### src/rtl/fetch_unit.sv
// Instruction fetch stage: sequences the PC, fetches over a req/ack handshake and presents
// decoded fields under valid/ready. Optional illegal-opcode trap via FETCH_ILLEGAL_TRAP_EN.
module fetch_unit #(
  parameter int unsigned         PC_WIDTH    = 8,
  parameter int unsigned         INSTR_WIDTH = 16,
  parameter logic [PC_WIDTH-1:0] RESET_PC    = '0
) (
  input  logic                   i_clk,
  input  logic                   i_rst,
  output logic                   o_imem_req,
  output logic [PC_WIDTH-1:0]    o_imem_addr,
  input  logic                   i_imem_ack,
  input  logic [INSTR_WIDTH-1:0] i_imem_rdata,
  output logic                   o_instr_valid,
  input  logic                   i_instr_ready,
  output logic [3:0]             o_opcode,
  output logic [3:0]             o_rd,
  output logic [3:0]             o_rs1,
  output logic [3:0]             o_rs2,
  output logic [PC_WIDTH-1:0]    o_pc_out,
  input  logic                   i_redirect_valid,
  input  logic [PC_WIDTH-1:0]    i_redirect_pc,
  output logic                   o_illegal
);

  localparam logic [1:0] StIdle = 2'd0;
  localparam logic [1:0] StReq  = 2'd1;
  localparam logic [1:0] StHold = 2'd2;
`ifdef FETCH_ILLEGAL_TRAP_EN
  localparam logic [1:0] StTrap = 2'd3;
`endif

  logic [1:0]             r_state, w_state;
  logic [PC_WIDTH-1:0]    r_pc, w_pc;
  logic [PC_WIDTH-1:0]    r_pc_out, w_pc_out;
  logic [INSTR_WIDTH-1:0] r_instr, w_instr;
  logic                   r_valid, w_valid;
  logic                   r_req, w_req;
`ifdef FETCH_ILLEGAL_TRAP_EN
  logic                   r_illegal, w_illegal;
  logic                   w_bad_opcode;

  assign w_bad_opcode = i_imem_rdata[INSTR_WIDTH-1 -: 4] > 4'd3;
`endif

  always_comb begin
    w_state  = r_state;
    w_pc     = r_pc;
    w_pc_out = r_pc_out;
    w_instr  = r_instr;
    w_valid  = r_valid;
    w_req    = r_req;
`ifdef FETCH_ILLEGAL_TRAP_EN
    w_illegal = r_illegal;
`endif
    case (r_state)
      StIdle: begin
        w_state = StReq;
        w_req   = 1'b1;
      end
      StReq: begin
        // Redirect wins over a same-cycle ack: the returned word is dropped.
        if (i_redirect_valid) begin
          w_pc = i_redirect_pc;
        end else if (i_imem_ack) begin
          w_instr  = i_imem_rdata;
          w_pc_out = r_pc;
          w_pc     = r_pc + PC_WIDTH'(1);
          w_req    = 1'b0;
`ifdef FETCH_ILLEGAL_TRAP_EN
          if (w_bad_opcode) begin
            w_state   = StTrap;
            w_illegal = 1'b1;
          end else begin
            w_state = StHold;
            w_valid = 1'b1;
          end
`else
          w_state = StHold;
          w_valid = 1'b1;
`endif
        end
      end
      StHold: begin
        if (i_redirect_valid) begin
          w_pc    = i_redirect_pc;
          w_valid = 1'b0;
          w_req   = 1'b1;
          w_state = StReq;
        end else if (i_instr_ready) begin
          w_valid = 1'b0;
          w_req   = 1'b1;
          w_state = StReq;
        end
      end
`ifdef FETCH_ILLEGAL_TRAP_EN
      StTrap: begin
        if (i_redirect_valid) begin
          w_pc      = i_redirect_pc;
          w_illegal = 1'b0;
          w_req     = 1'b1;
          w_state   = StReq;
        end
      end
`endif
      default: begin
        w_state = StIdle;
        w_req   = 1'b0;
        w_valid = 1'b0;
      end
    endcase
  end

  always_ff @(posedge i_clk) begin
    if (i_rst) begin
      r_state  <= StIdle;
      r_pc     <= RESET_PC;
      r_pc_out <= '0;
      r_instr  <= '0;
      r_valid  <= 1'b0;
      r_req    <= 1'b0;
`ifdef FETCH_ILLEGAL_TRAP_EN
      r_illegal <= 1'b0;
`endif
    end else begin
      r_state  <= w_state;
      r_pc     <= w_pc;
      r_pc_out <= w_pc_out;
      r_instr  <= w_instr;
      r_valid  <= w_valid;
      r_req    <= w_req;
`ifdef FETCH_ILLEGAL_TRAP_EN
      r_illegal <= w_illegal;
`endif
    end
  end

  assign o_imem_req    = r_req;
  assign o_imem_addr   = r_pc;
  assign o_instr_valid = r_valid;
  assign o_opcode      = r_instr[INSTR_WIDTH-1 -: 4];
  assign o_rd          = r_instr[11:8];
  assign o_rs1         = r_instr[7:4];
  assign o_rs2         = r_instr[3:0];
  assign o_pc_out      = r_pc_out;
`ifdef FETCH_ILLEGAL_TRAP_EN
  assign o_illegal     = r_illegal;
`else
  assign o_illegal     = 1'b0;
`endif

endmodule
### config.mk
export PLATFORM = ihp-sg13g2
export DESIGN_NAME = fetch_unit
export DESIGN_NICKNAME = d
export VERILOG_FILES = /design/src/rtl/fetch_unit.sv
export SDC_FILE = /design/constraint.sdc
export NUM_CORES = 1
export LEC_CHECK = 0
export BUFFER_PORTS_ARGS = -buffer_cell sg13g2_buf_2
export CELL_PAD_IN_SITES_DETAIL_PLACEMENT = 1
export CELL_PAD_IN_SITES_GLOBAL_PLACEMENT = 1
export CORE_ASPECT_RATIO = 1.1
export CORE_MARGIN = 20
export CORE_UTILIZATION = 30
export CTS_BUF_LIST = sg13g2_buf_2
export DETAILED_ROUTE_END_ITERATION = 8
export PLACE_DENSITY = 0.72
export SYNTH_ARGS = -nofsm -noshare
export SYNTH_HDL_FRONTEND = slang
export SYNTH_SLANG_ARGS = --single-unit
### constraint.sdc
create_clock -name i_clk -period 0.88 [get_ports i_clk]
set_input_delay 0.088 -clock i_clk [delete_from_list [all_inputs] [get_ports i_clk]]
set_output_delay 0.088 -clock i_clk [all_outputs]
set_load 0.03 [all_outputs]
==> results of run 1 <==
## registers in the layout, summed over array words and instances (netlist names)
name	flops
o_imem_addr	8
r_state	2
r_instr	16
o_instr_valid	1
o_pc_out	8
## synthesized netlist by cell type
library cell	n	share of area, %
nand2_1	51	11
dfrbpq_1	35	52
a21oi_1	26	7.1
o21ai_1	13	3.6
nor2_1	9	2.0
a22oi_1	6	2.0
nor2b_1	6	1.6
buf_1	5	1.1
buf_8	5	3.6
nand3b_1	5	1.9
a221oi_1	3	1.3
and2_1	3	0.82
buf_4	3	1.3
nand2b_1	3	0.82
nand2b_2	3	1.3
and3_1	2	0.77
inv_1	2	0.33
mux2_1	2	1.1
nand4_1	2	0.66
or2_1	2	0.55
a21o_1	1	0.38
and4_2	1	0.49
buf_16	1	1.4
buf_2	1	0.27
nand3_1	1	0.27
nor2_2	1	0.33
nor2b_2	1	0.38
nor3_1	1	0.27
nor4_1	1	0.33
or2_2	1	0.33
tiehi	1	0.22
tielo	1	0.22
## per-stage QoR
step	TNS, ns	setup slack (ns)	cells	cell area [um^2]
global route	-5.37	-0.193	361	5090
finish	-3.51	-0.133	361	5090
CTS	-1.72	-0.0907	347	4670
global placement	-0.694	-0.0576	322	4310
floorplan	-0.821	-0.0962	232	3620
detailed placement	-1.71	-0.0904	322	4310
## critical path: stages (launching register included)
cell,delay [ns]
dfrbpq_1,0.20
nand2b_2,0.13
buf_8,0.09
buf_8,0.07
nor2_2,0.07
buf_8,0.12
buf_16,0.09
nand2_2,0.05
a21oi_2,0.06
## power breakdown
group | switching [uW] | total [uW] | internal [uW]
sequential | 22.6 | 2230 | 2210
combinational | 264 | 516 | 252
clock | 384 | 646 | 261
## cells in the final DEF (no fill, tap or decap), drive strengths merged, types with 3 or more instances in the layout
cell,synthesis,final
a221oi,3,3
a21oi,26,26
and2,3,3
tiehi,1,35
dfrbpq,35,35
nand2b,6,6
dlygate4sd3,0,14
nand3b,5,5
nand2,51,51
nor2,10,10
or2,3,3
a22oi,6,6
o21ai,13,13
buf,15,125
inv,2,7
nor2b,7,7
## routing by layer
| metal | routed length [um] | share of wire (%) | vias to the layer above | global-route usage (%) |
|---|---|---|---|---|
| Metal1 | - | - | 978 | - |
| Metal2 | 4670 | 55 | 815 | 13.4 |
| Metal3 | 3780 | 44 | 12 | 9.00 |
| Metal4 | 44 | 0.52 | 0 | 0 |
| Metal5 | 0 | 0 | - | 0 |
## cells by family (layout without fill, tap and decap cells)
group,after synthesis,count (layout),synth area share [%]
muxes,2,2,1.10
and+or+nand+nor,93,93,24.1
other,2,36,0.440
buffers and inverters,17,146,7.97
DFF,35,35,52.0
AOI/OAI and AO/OA,49,49,14.4
## worst paths after layout
check / from / endpoint / slack, ns / cells past startpoint
max: r_state[1] / r_instr[6] / -0.13 / 8
min reg2reg: r_instr[8] / r_instr[8] / 0.31 / 2
max reg2reg: r_state[1] / r_instr[6] / -0.13 / 8
min: i_imem_rdata[4] / r_instr[4] / 0.02 / 3
## area by class of cell
cell class	instances	area share [%]
flip-flops and latches	35	33.8
multi-input cells	144	29.7
repair buffers	128	28.6
tie cells	36	5.13
clock buffers	11	1.96
clock inverters	5	0.534
inverters	2	0.214
## repair_timing
item                       4_1_cts  5_1_grt
cloned                           0        0
setup endpoints to repair       29       34
hold endpoints to repair         4       10
gates resized for setup         26       32
pin swaps                       14       23
hold buffers                     4       10
setup buffers                    5        5
==> flow_metrics.env, run 1 <==
export IMPL_grt_pass1_vias=1957
export IMPL_grt_max_degree=9
export IMPL_grt_pass1_wl_um=12800
export IMPL_wl_per_cell_um=23.5
export IMPL_cts_tree="built"
export IMPL_hold_viol=0
export IMPL_area_growth_pct=54.4
export IMPL_maxSlewHeadroom_pct=89.1
export IMPL_whs_ns=0.0245
export IMPL_fp_coreArea_um2=10600
export IMPL_antenna_found_initial=0
export IMPL_gp_congestion=0.520
export IMPL_p_leak_uw=0.339
export IMPL_period_minus_slack_ns=1.01
export IMPL_start_util_pct=31.2
export IMPL_drv_fanout=0
export IMPL_grt_total_usage_pct=5.46
export IMPL_total_power_uw=3390
export IMPL_diodes=0
export IMPL_fin_util_pct=48.2
export IMPL_drive_gt1_share_pct=43.2
export IMPL_nNetsFinal=385
export IMPL_viasPerCell=5.00
export IMPL_synthCells=198
export IMPL_finalSetupViolations=33
export IMPL_cts_sinks=35
export IMPL_htreeDepth=3
export IMPL_totalWireLength_um=8500
export IMPL_ys_seq_area_share_pct=52.0
export IMPL_cts_buffers_inserted=9
export IMPL_grt_overflow_total=0
export IMPL_cap_violations=0
export IMPL_vdd_drop_max_uv=7920
export IMPL_tightest_slew_ns=0.274
export IMPL_multi_input_area_um2=1520
export IMPL_ys_warn_count=1
export IMPL_p_per_area_nw_per_um2=666
export IMPL_worstPathArrival_ns=1.13
export IMPL_clock_latency_ns=0.25
export IMPL_outcome="finished with violations"
export IMPL_synth_seq_cells=35
export IMPL_drc=0
export IMPL_routed_via_count=1805
export IMPL_max_freq_mhz=987
export IMPL_drtAntennaViolNets=0
export IMPL_violations="setup timing"
export IMPL_dieWidth_um=140
export IMPL_ys_types=32
export IMPL_fin_worst_skew_ns=0.0130
export IMPL_critPathKind="reg2reg"
export IMPL_crit_fanout=7
export IMPL_crit_path_start_kind="flop"
export IMPL_slew_violations=0
export IMPL_period_share_pct=115
export IMPL_ff_latch_area_um2=1720
export IMPL_io_pins=64
export IMPL_rsz0062_at_grt="true"
export IMPL_fillers=752
export IMPL_port_buffers=62
export IMPL_root_buffer="buf_2"
export IMPL_min_path_type="in2reg"
export IMPL_dieArea_um2=21000
export IMPL_synth_avg_cell_area_um2=16.7
export IMPL_die_y_um=150
export IMPL_tap_cells=0
export IMPL_worst_slack_ns=-0.133
export IMPL_end_kind="flop"
export IMPL_cp_data_required_time_ns=1.00
export IMPL_clockBufferDepth=2
export IMPL_dp_hpwl_um=6440
export IMPL_synthesis_area_um2=3300
export IMPL_clk_pin_slew_worst_paths_ns=0.06
export IMPL_drt_iter0_markers=44
export IMPL_drt_first_pass_iters=4
export IMPL_fp_row_count=28
Power figures use the tool's default switching activity.
==> inputs of run 2 (changes only) <==
--- a/config.mk
+++ b/config.mk
@@ -14,6 +14,8 @@
 export CTS_BUF_LIST = sg13g2_buf_2
 export DETAILED_ROUTE_END_ITERATION = 8
 export PLACE_DENSITY = 0.72
+export RECOVER_POWER = 50
+export SLEW_MARGIN = 20
 export SYNTH_ARGS = -nofsm -noshare
 export SYNTH_HDL_FRONTEND = slang
 export SYNTH_SLANG_ARGS = --single-unit
==> flow_metrics.env, run 2 (synthesis gave the netlist of run 1 again) <==
export IMPL_clockPowerShare_pct=19.1
export IMPL_tap_cells=0
export IMPL_max_freq_mhz=986
export IMPL_slew_violations=0
export IMPL_root_buffer="buf_2"
export IMPL_period_minus_slack_ns=1.01
export IMPL_r2r_cells=8
export IMPL_fp_row_count=28
export IMPL_clk_pin_slew_worst_paths_ns=0.06
export IMPL_cts_tree="built"
export IMPL_diodes=0
export IMPL_io_pins=64
export IMPL_largest_reg_flops=16
export IMPL_p_seq_share_pct=65.8
export IMPL_hold_depth=3
export IMPL_sw_frac_of_total_pct=19.8
export IMPL_cts_buffers_inserted=9
export IMPL_dieWidth_um=140
export IMPL_whs_ns=0.0243
export IMPL_wl_metal3_um=3760
export IMPL_critPathMaxStageDelay_ns=0.20
export IMPL_maxSlewHeadroom_pct=89.1
export IMPL_drtAntennaViolNets=0
export IMPL_cts_sinks=35
export IMPL_drc=0
export IMPL_fp_coreArea_um2=10600
export IMPL_p_leak_uw=0.339
export IMPL_grt_pass1_vias=1957
export IMPL_min_path_type="in2reg"
export IMPL_crit_path_start_kind="flop"
export IMPL_totalWireLength_um=8480
export IMPL_wl_per_cell_um=23.5
export IMPL_end_kind="flop"
export IMPL_p_per_area_nw_per_um2=669
export IMPL_hold_viol=0
export IMPL_violations="setup timing"
export IMPL_route_metal4_wl_um=44
export IMPL_worstPathArrival_ns=1.13
export IMPL_drt_first_pass_iters=4
export IMPL_cp_data_required_time_ns=1.00
export IMPL_antenna_found_initial=0
export IMPL_fillers=756
export IMPL_largest_register="r_instr"
export IMPL_dieArea_um2=21000
export IMPL_start_util_pct=31.2
export IMPL_grt_max_degree=9
export IMPL_period_share_pct=115
export IMPL_drive_gt1_share_pct=39.1
export IMPL_critPathKind="reg2reg"
export IMPL_wl_metal2_um=4670
export IMPL_worst_slack_ns=-0.134
export IMPL_clockBufferDepth=2
export IMPL_fin_worst_skew_ns=0.0130
export IMPL_crit_fanout=7
export IMPL_drv_fanout=0
export IMPL_grt_total_usage_pct=5.46
export IMPL_die_y_um=150
export IMPL_nNetsFinal=385
export IMPL_switching_power_uw=671
export IMPL_grt_pass1_wl_um=12800
export IMPL_combPwrFrac_pct=15.1
export IMPL_gp_congestion=0.520
export IMPL_area_growth_pct=53.5
export IMPL_dp_hpwl_um=6440
export IMPL_multi_input_area_um2=1520
export IMPL_vdd_drop_max_uv=7920
export IMPL_finalSetupViolations=33
export IMPL_cp_slowest_cell="dfrbpq_1"
export IMPL_clock_latency_ns=0.25
export IMPL_final_common_cell="buf_2"
export IMPL_ff_latch_area_um2=1720
export IMPL_port_buffers=62
export IMPL_viasPerCell=4.97
export IMPL_cap_violations=0
export IMPL_intPower_uw=2720
export IMPL_cp_cell_sequence="nand2b_2 > buf_8 > buf_8 > nor2_2 > buf_8 > buf_16 > nand2_2 > a21oi_2"
export IMPL_routed_via_count=1795
export IMPL_layout_common_cells="buf_2, buf_1, tiehi, dfrbpq_1, nand2_1"
export IMPL_htreeDepth=3
export IMPL_fin_util_pct=48.0
export IMPL_rsz0062_at_grt="true"
export IMPL_drt_iter0_markers=62
export IMPL_outcome="finished with violations"
export IMPL_grt_overflow_total=0
export IMPL_cpMostUsedCell="buf_8"
export IMPL_tightest_slew_ns=0.274
run 2: worst paths after layout:
check / startpoint / end / slack [ns]
setup / recovery: r_state[1] / r_instr[6] / -0.13
hold / removal: i_imem_rdata[4] / r_instr[4] / 0.02
setup reg to reg: r_state[1] / r_instr[6] / -0.13
hold reg to reg: r_instr[8] / r_instr[8] / 0.31
run 2: power by group through the flow:
stage          Clock (uW)  Combinational (uW)  Sequential (uW)
6_report              646                 512             2230
5_1_grt               741                 554             2230
4_1_cts               675                 438             2230
3_5_place_dp            0                 400             2270
3_3_place_gp            0                 393             2270
2_1_floorplan           0                 203             2330
run 2: worst max-delay path, delay by kind of cell (launching register included):
kind	cells	cell delay (ns)
AOI/OAI and AO/OA	1	0.06
buffers and inverters	4	0.37
DFF	1	0.20
and+or+nand+nor	3	0.25
run 2: repair_timing:
item	4_1_cts	5_1_grt
hold buffers	4	10
pin swaps	14	23
setup buffers	5	5
resized for setup	26	32
setup endpoints to repair	29	34
endpoints found under the hold margin	4	10
gates cloned	0	0
run 2: through the flow:
stage	power (uW)	worst slack [ns]	std cells	cell area (um^2)	TNS, ns
after global placement	2660	-0.0576	322	4310	-0.694
after CTS	3340	-0.0907	347	4670	-1.72
final	3390	-0.134	361	5070	-3.53
after global routing	3520	-0.193	361	5070	-5.37
after detailed placement	2670	-0.0904	322	4310	-1.71
after floorplan	2530	-0.0962	232	3620	-0.821
run 2: layer usage:
metal   up-vias  part of all wire (%)  GRT usage [%]
Metal3       12                    44           9.00
Metal4        0                  0.52              0
Metal1      977                     -              -
Metal2      806                    55           13.4
Metal5        -                     0              0
run 2: cell type report:
type,count,area share [%]
clock buffer,11,1.97
clock inverter,5,0.537
inverter,2,0.215
multi-input combinational,144,29.9
sequential,35,34.0
tie,36,5.16
timing repair buffer,128,28.2
==> inputs of run 3 (changes only) <==
--- a/config.mk
+++ b/config.mk
@@ -5,6 +5,7 @@
 export SDC_FILE = /design/constraint.sdc
 export NUM_CORES = 1
 export LEC_CHECK = 0
+export ABC_AREA = 1
 export BUFFER_PORTS_ARGS = -buffer_cell sg13g2_buf_2
 export CELL_PAD_IN_SITES_DETAIL_PLACEMENT = 1
 export CELL_PAD_IN_SITES_GLOBAL_PLACEMENT = 1
@@ -13,7 +14,7 @@
 export CORE_UTILIZATION = 30
 export CTS_BUF_LIST = sg13g2_buf_2
 export DETAILED_ROUTE_END_ITERATION = 8
-export PLACE_DENSITY = 0.72
+export PLACE_DENSITY = 0.71
 export RECOVER_POWER = 50
 export SLEW_MARGIN = 20
 export SYNTH_ARGS = -nofsm -noshare
==> constraint.sdc (replaced) <==
create_clock -name i_clk -period 1.05 [get_ports i_clk]
set_input_delay 0.105 -clock i_clk [delete_from_list [all_inputs] [get_ports i_clk]]
set_output_delay 0.105 -clock i_clk [all_outputs]
set_load 0.03 [all_outputs]
==> flow_metrics.env, run 3 <==
export IMPL_metal3_usage_pct=7.22
export IMPL_cp_data_required_time_ns=1.20
export IMPL_crit_path_start_kind="flop"
export IMPL_end_kind="flop"
export IMPL_cp_top_family="compound AO/OA/AOI/OAI gates"
export IMPL_finalSetupViolations=0
export IMPL_min_path_type="in2reg"
export IMPL_period_minus_slack_ns=0.984
export IMPL_fin_worst_skew_ns=0.0127
export IMPL_synth_top_area_share_pct=56.5
export IMPL_synthCells=196
export IMPL_area_growth_pct=33.5
export IMPL_outcome="finished, final reports clean"
export IMPL_synth_seq_cells=35
export IMPL_drt_first_pass_iters=4
export IMPL_hold_viol=0
export IMPL_grt_use_metal2_pct=14.6
export IMPL_cpMostUsedCell="nand2_1"
export IMPL_drtAntennaViolNets=0
export IMPL_r2r_start="r_state[0]"
export IMPL_timing_critical_path_buf_inv=3
export IMPL_synth_ff_type="dfrbpq_1"
export IMPL_clockBufferDepth=2
export IMPL_synthesis_area_um2=3030
export IMPL_nNetsFinal=346
export IMPL_r2r_slack_ns=0.07
export IMPL_fp_row_count=27
export IMPL_cp_slowest_cell="dfrbpq_2"
export IMPL_largest_reg_flops=16
export IMPL_finalSetupTns_ns=0
export IMPL_rsz0062_at_grt="false"
export IMPL_fp_coreArea_um2=9750
export IMPL_clk_pin_slew_worst_paths_ns=0.07
export IMPL_io_pins=64
export IMPL_dieWidth_um=136
export IMPL_startpoint="r_state[0]"
export IMPL_ys_warn_count=1
export IMPL_tightest_slew_ns=0.170
export IMPL_placed_cells=302
export IMPL_drive_gt1_share_pct=18.8
export IMPL_ys_top_cells_by_count="a21oi_1, inv_1, dfrbpq_1, o21ai_1, nand2_1"
export IMPL_routed_via_count=1494
export IMPL_ys_types=25
export IMPL_grt_max_degree=9
export IMPL_worstPathArrival_ns=1.13
export IMPL_critPathKind="reg2reg"
export IMPL_drv_fanout=0
export IMPL_r2r_cells=9
export IMPL_wl_metal3_um=2840
export IMPL_totalWireLength_um=7180
export IMPL_max_freq_mhz=1020
export IMPL_synth_area_leaders="dfrbpq_1, a21oi_1, o21ai_1"
export IMPL_fillers=749
export IMPL_vdd_drop_max_uv=4360
export IMPL_dp_hpwl_um=5790
export IMPL_wl_per_cell_um=22.4
export IMPL_antenna_found_initial=0
export IMPL_grt_pass1_vias=1623
export IMPL_p_leak_uw=0.336
export IMPL_root_buffer="buf_2"
export IMPL_critPathMaxStageDelay_ns=0.21
export IMPL_r2r_end="o_imem_addr[2]"
export IMPL_cp_depth=9
export IMPL_route_metal4_wl_um=54
export IMPL_tap_cells=0
export IMPL_htreeDepth=3
export IMPL_slew_violations=0
export IMPL_maxSlewHeadroom_pct=93.2
export IMPL_final_common_cell="buf_1"
export IMPL_drc=0
export IMPL_cp_cell_sequence="inv_2 > nand2_1 > inv_1 > o21ai_1 > buf_2 > a21o_1 > nand2b_1 > nand2_1 > a21oi_1"
export IMPL_gp_congestion=0.501
export IMPL_synth_area_leader_cell="dfrbpq_1"
export IMPL_crit_fanout=8
export IMPL_cts_tree="built"
export IMPL_viasPerCell=4.67
export IMPL_ys_seq_area_share_pct=56.5
export IMPL_clock_latency_ns=0.26
export IMPL_gr_max_usage_layer="Metal2"
export IMPL_grt_pass1_wl_um=11000
export IMPL_cap_violations=0
export IMPL_grt_use_metal4_pct=0
export IMPL_cts_buffers_inserted=9
export IMPL_largest_register="r_instr"
export IMPL_post_synth_top_count_cell="a21oi_1"
export IMPL_die_y_um=145
export IMPL_p_per_area_nw_per_um2=679
export IMPL_drt_iter0_markers=75
export IMPL_dieArea_um2=19800
export IMPL_crit_path_end="o_imem_addr[2]"
export IMPL_cts_setup_buffers=0
export IMPL_wl_metal2_um=4290
export IMPL_layoutNonFillerInstCount=320
export IMPL_grt_overflow_total=0
export IMPL_period_share_pct=93.8
export IMPL_worst_slack_ns=0.0655
export IMPL_port_buffers=62
export IMPL_layout_common_cells="buf_1, buf_2, inv_1, a21oi_1, tiehi"
export IMPL_pre_cts_slack_ns=0.0706
export IMPL_diodes=0
export IMPL_start_util_pct=31.1
export IMPL_cts_sinks=35
export IMPL_synth_avg_cell_area_um2=15.5
export IMPL_grt_total_usage_pct=5.26
-- run 3: cell count changes after synthesis, moves of 4 or more --
cell / previous run / this run
inv_1: 2 / 36
a21oi_1: 26 / 37
nand3b_1: 5 / 1
buf_8: 5 / 0
nand2_2: 0 / 4
buf_2: 1 / 5
nand2_1: 51 / 18
a22oi_1: 6 / 0
nor2b_1: 6 / 1
o21ai_1: 13 / 29
-- run 3: timing repair --
| item | in CTS | in global routing |
|---|---|---|
| endpoints found under the hold margin | 5 | 3 |
| hold buffers | 1 | 3 |
| endpoints found under the setup margin | 0 | 16 |
| gates resized for setup | 0 | 6 |
-- run 3: worst min-delay path by stage --
stage,start,endpoint,cells after the start
5_1_grt,i_redirect_pc[6],o_imem_addr[6],3
6_report,i_redirect_pc[6],o_imem_addr[6],3
3_5_place_dp,i_rst,r_state[0],2
3_3_place_gp,i_rst,o_imem_addr[5],2
4_1_cts,i_redirect_pc[2],o_imem_addr[2],3
2_1_floorplan,i_rst,o_imem_addr[5],1
-- run 3: cells by family (layout without fill, tap and decap cells) --
family,Yosys count,count (layout),synth area share (%)
buffers and inverters,50,140,10.3
DFF,35,35,56.5
and+or+nand+nor,40,40,11.5
AOI/OAI and AO/OA,69,69,21.1
other,2,36,0.478
-- run 3: area by class of cell --
class	instances	area [um^2]	area share [%]
tie	36	261	6.45
sequential	35	1720	42.4
timing repair buffer	87	746	18.4
inverter	39	218	5.38
multi-input combinational	109	1000	24.7
clock inverter	5	27.2	0.672
clock buffer	9	81.6	2.02
-- run 3: worst min-delay path: cells and delay by family --
kind            cells  cell delay [ns]
buf+inv             1             0.06
compound gates      1             0.06
simple gates        1             0.03
-- run 3: metal layers --
metal	vias to the layer above	share of wire, %
Metal3	9	40
Metal1	863	-
Metal2	622	60
Metal5	-	0
Metal4	0	0.75
-- run 3: report_power, final --
part / switching (uW) / total (uW) / internal (uW)
Combinational: 212 / 330 / 117
Clock: 332 / 515 / 183
Sequential: 24.8 / 1910 / 1880
Total: 569 / 2750 / 2180
-- run 3: through the flow --
step           area, um^2  total power (uW)  utilization, %  hold WS, ns
2_1_floorplan        3280              2130               -        0.158
4_1_cts              4040              2790            41.4     0.000358
6_report             4050              2750            41.5       0.0292
3_5_place_dp         3920              2270            40.2        0.273
5_1_grt              4050              2880            41.5      0.00208
3_3_place_gp         3920              2260            40.2        0.273
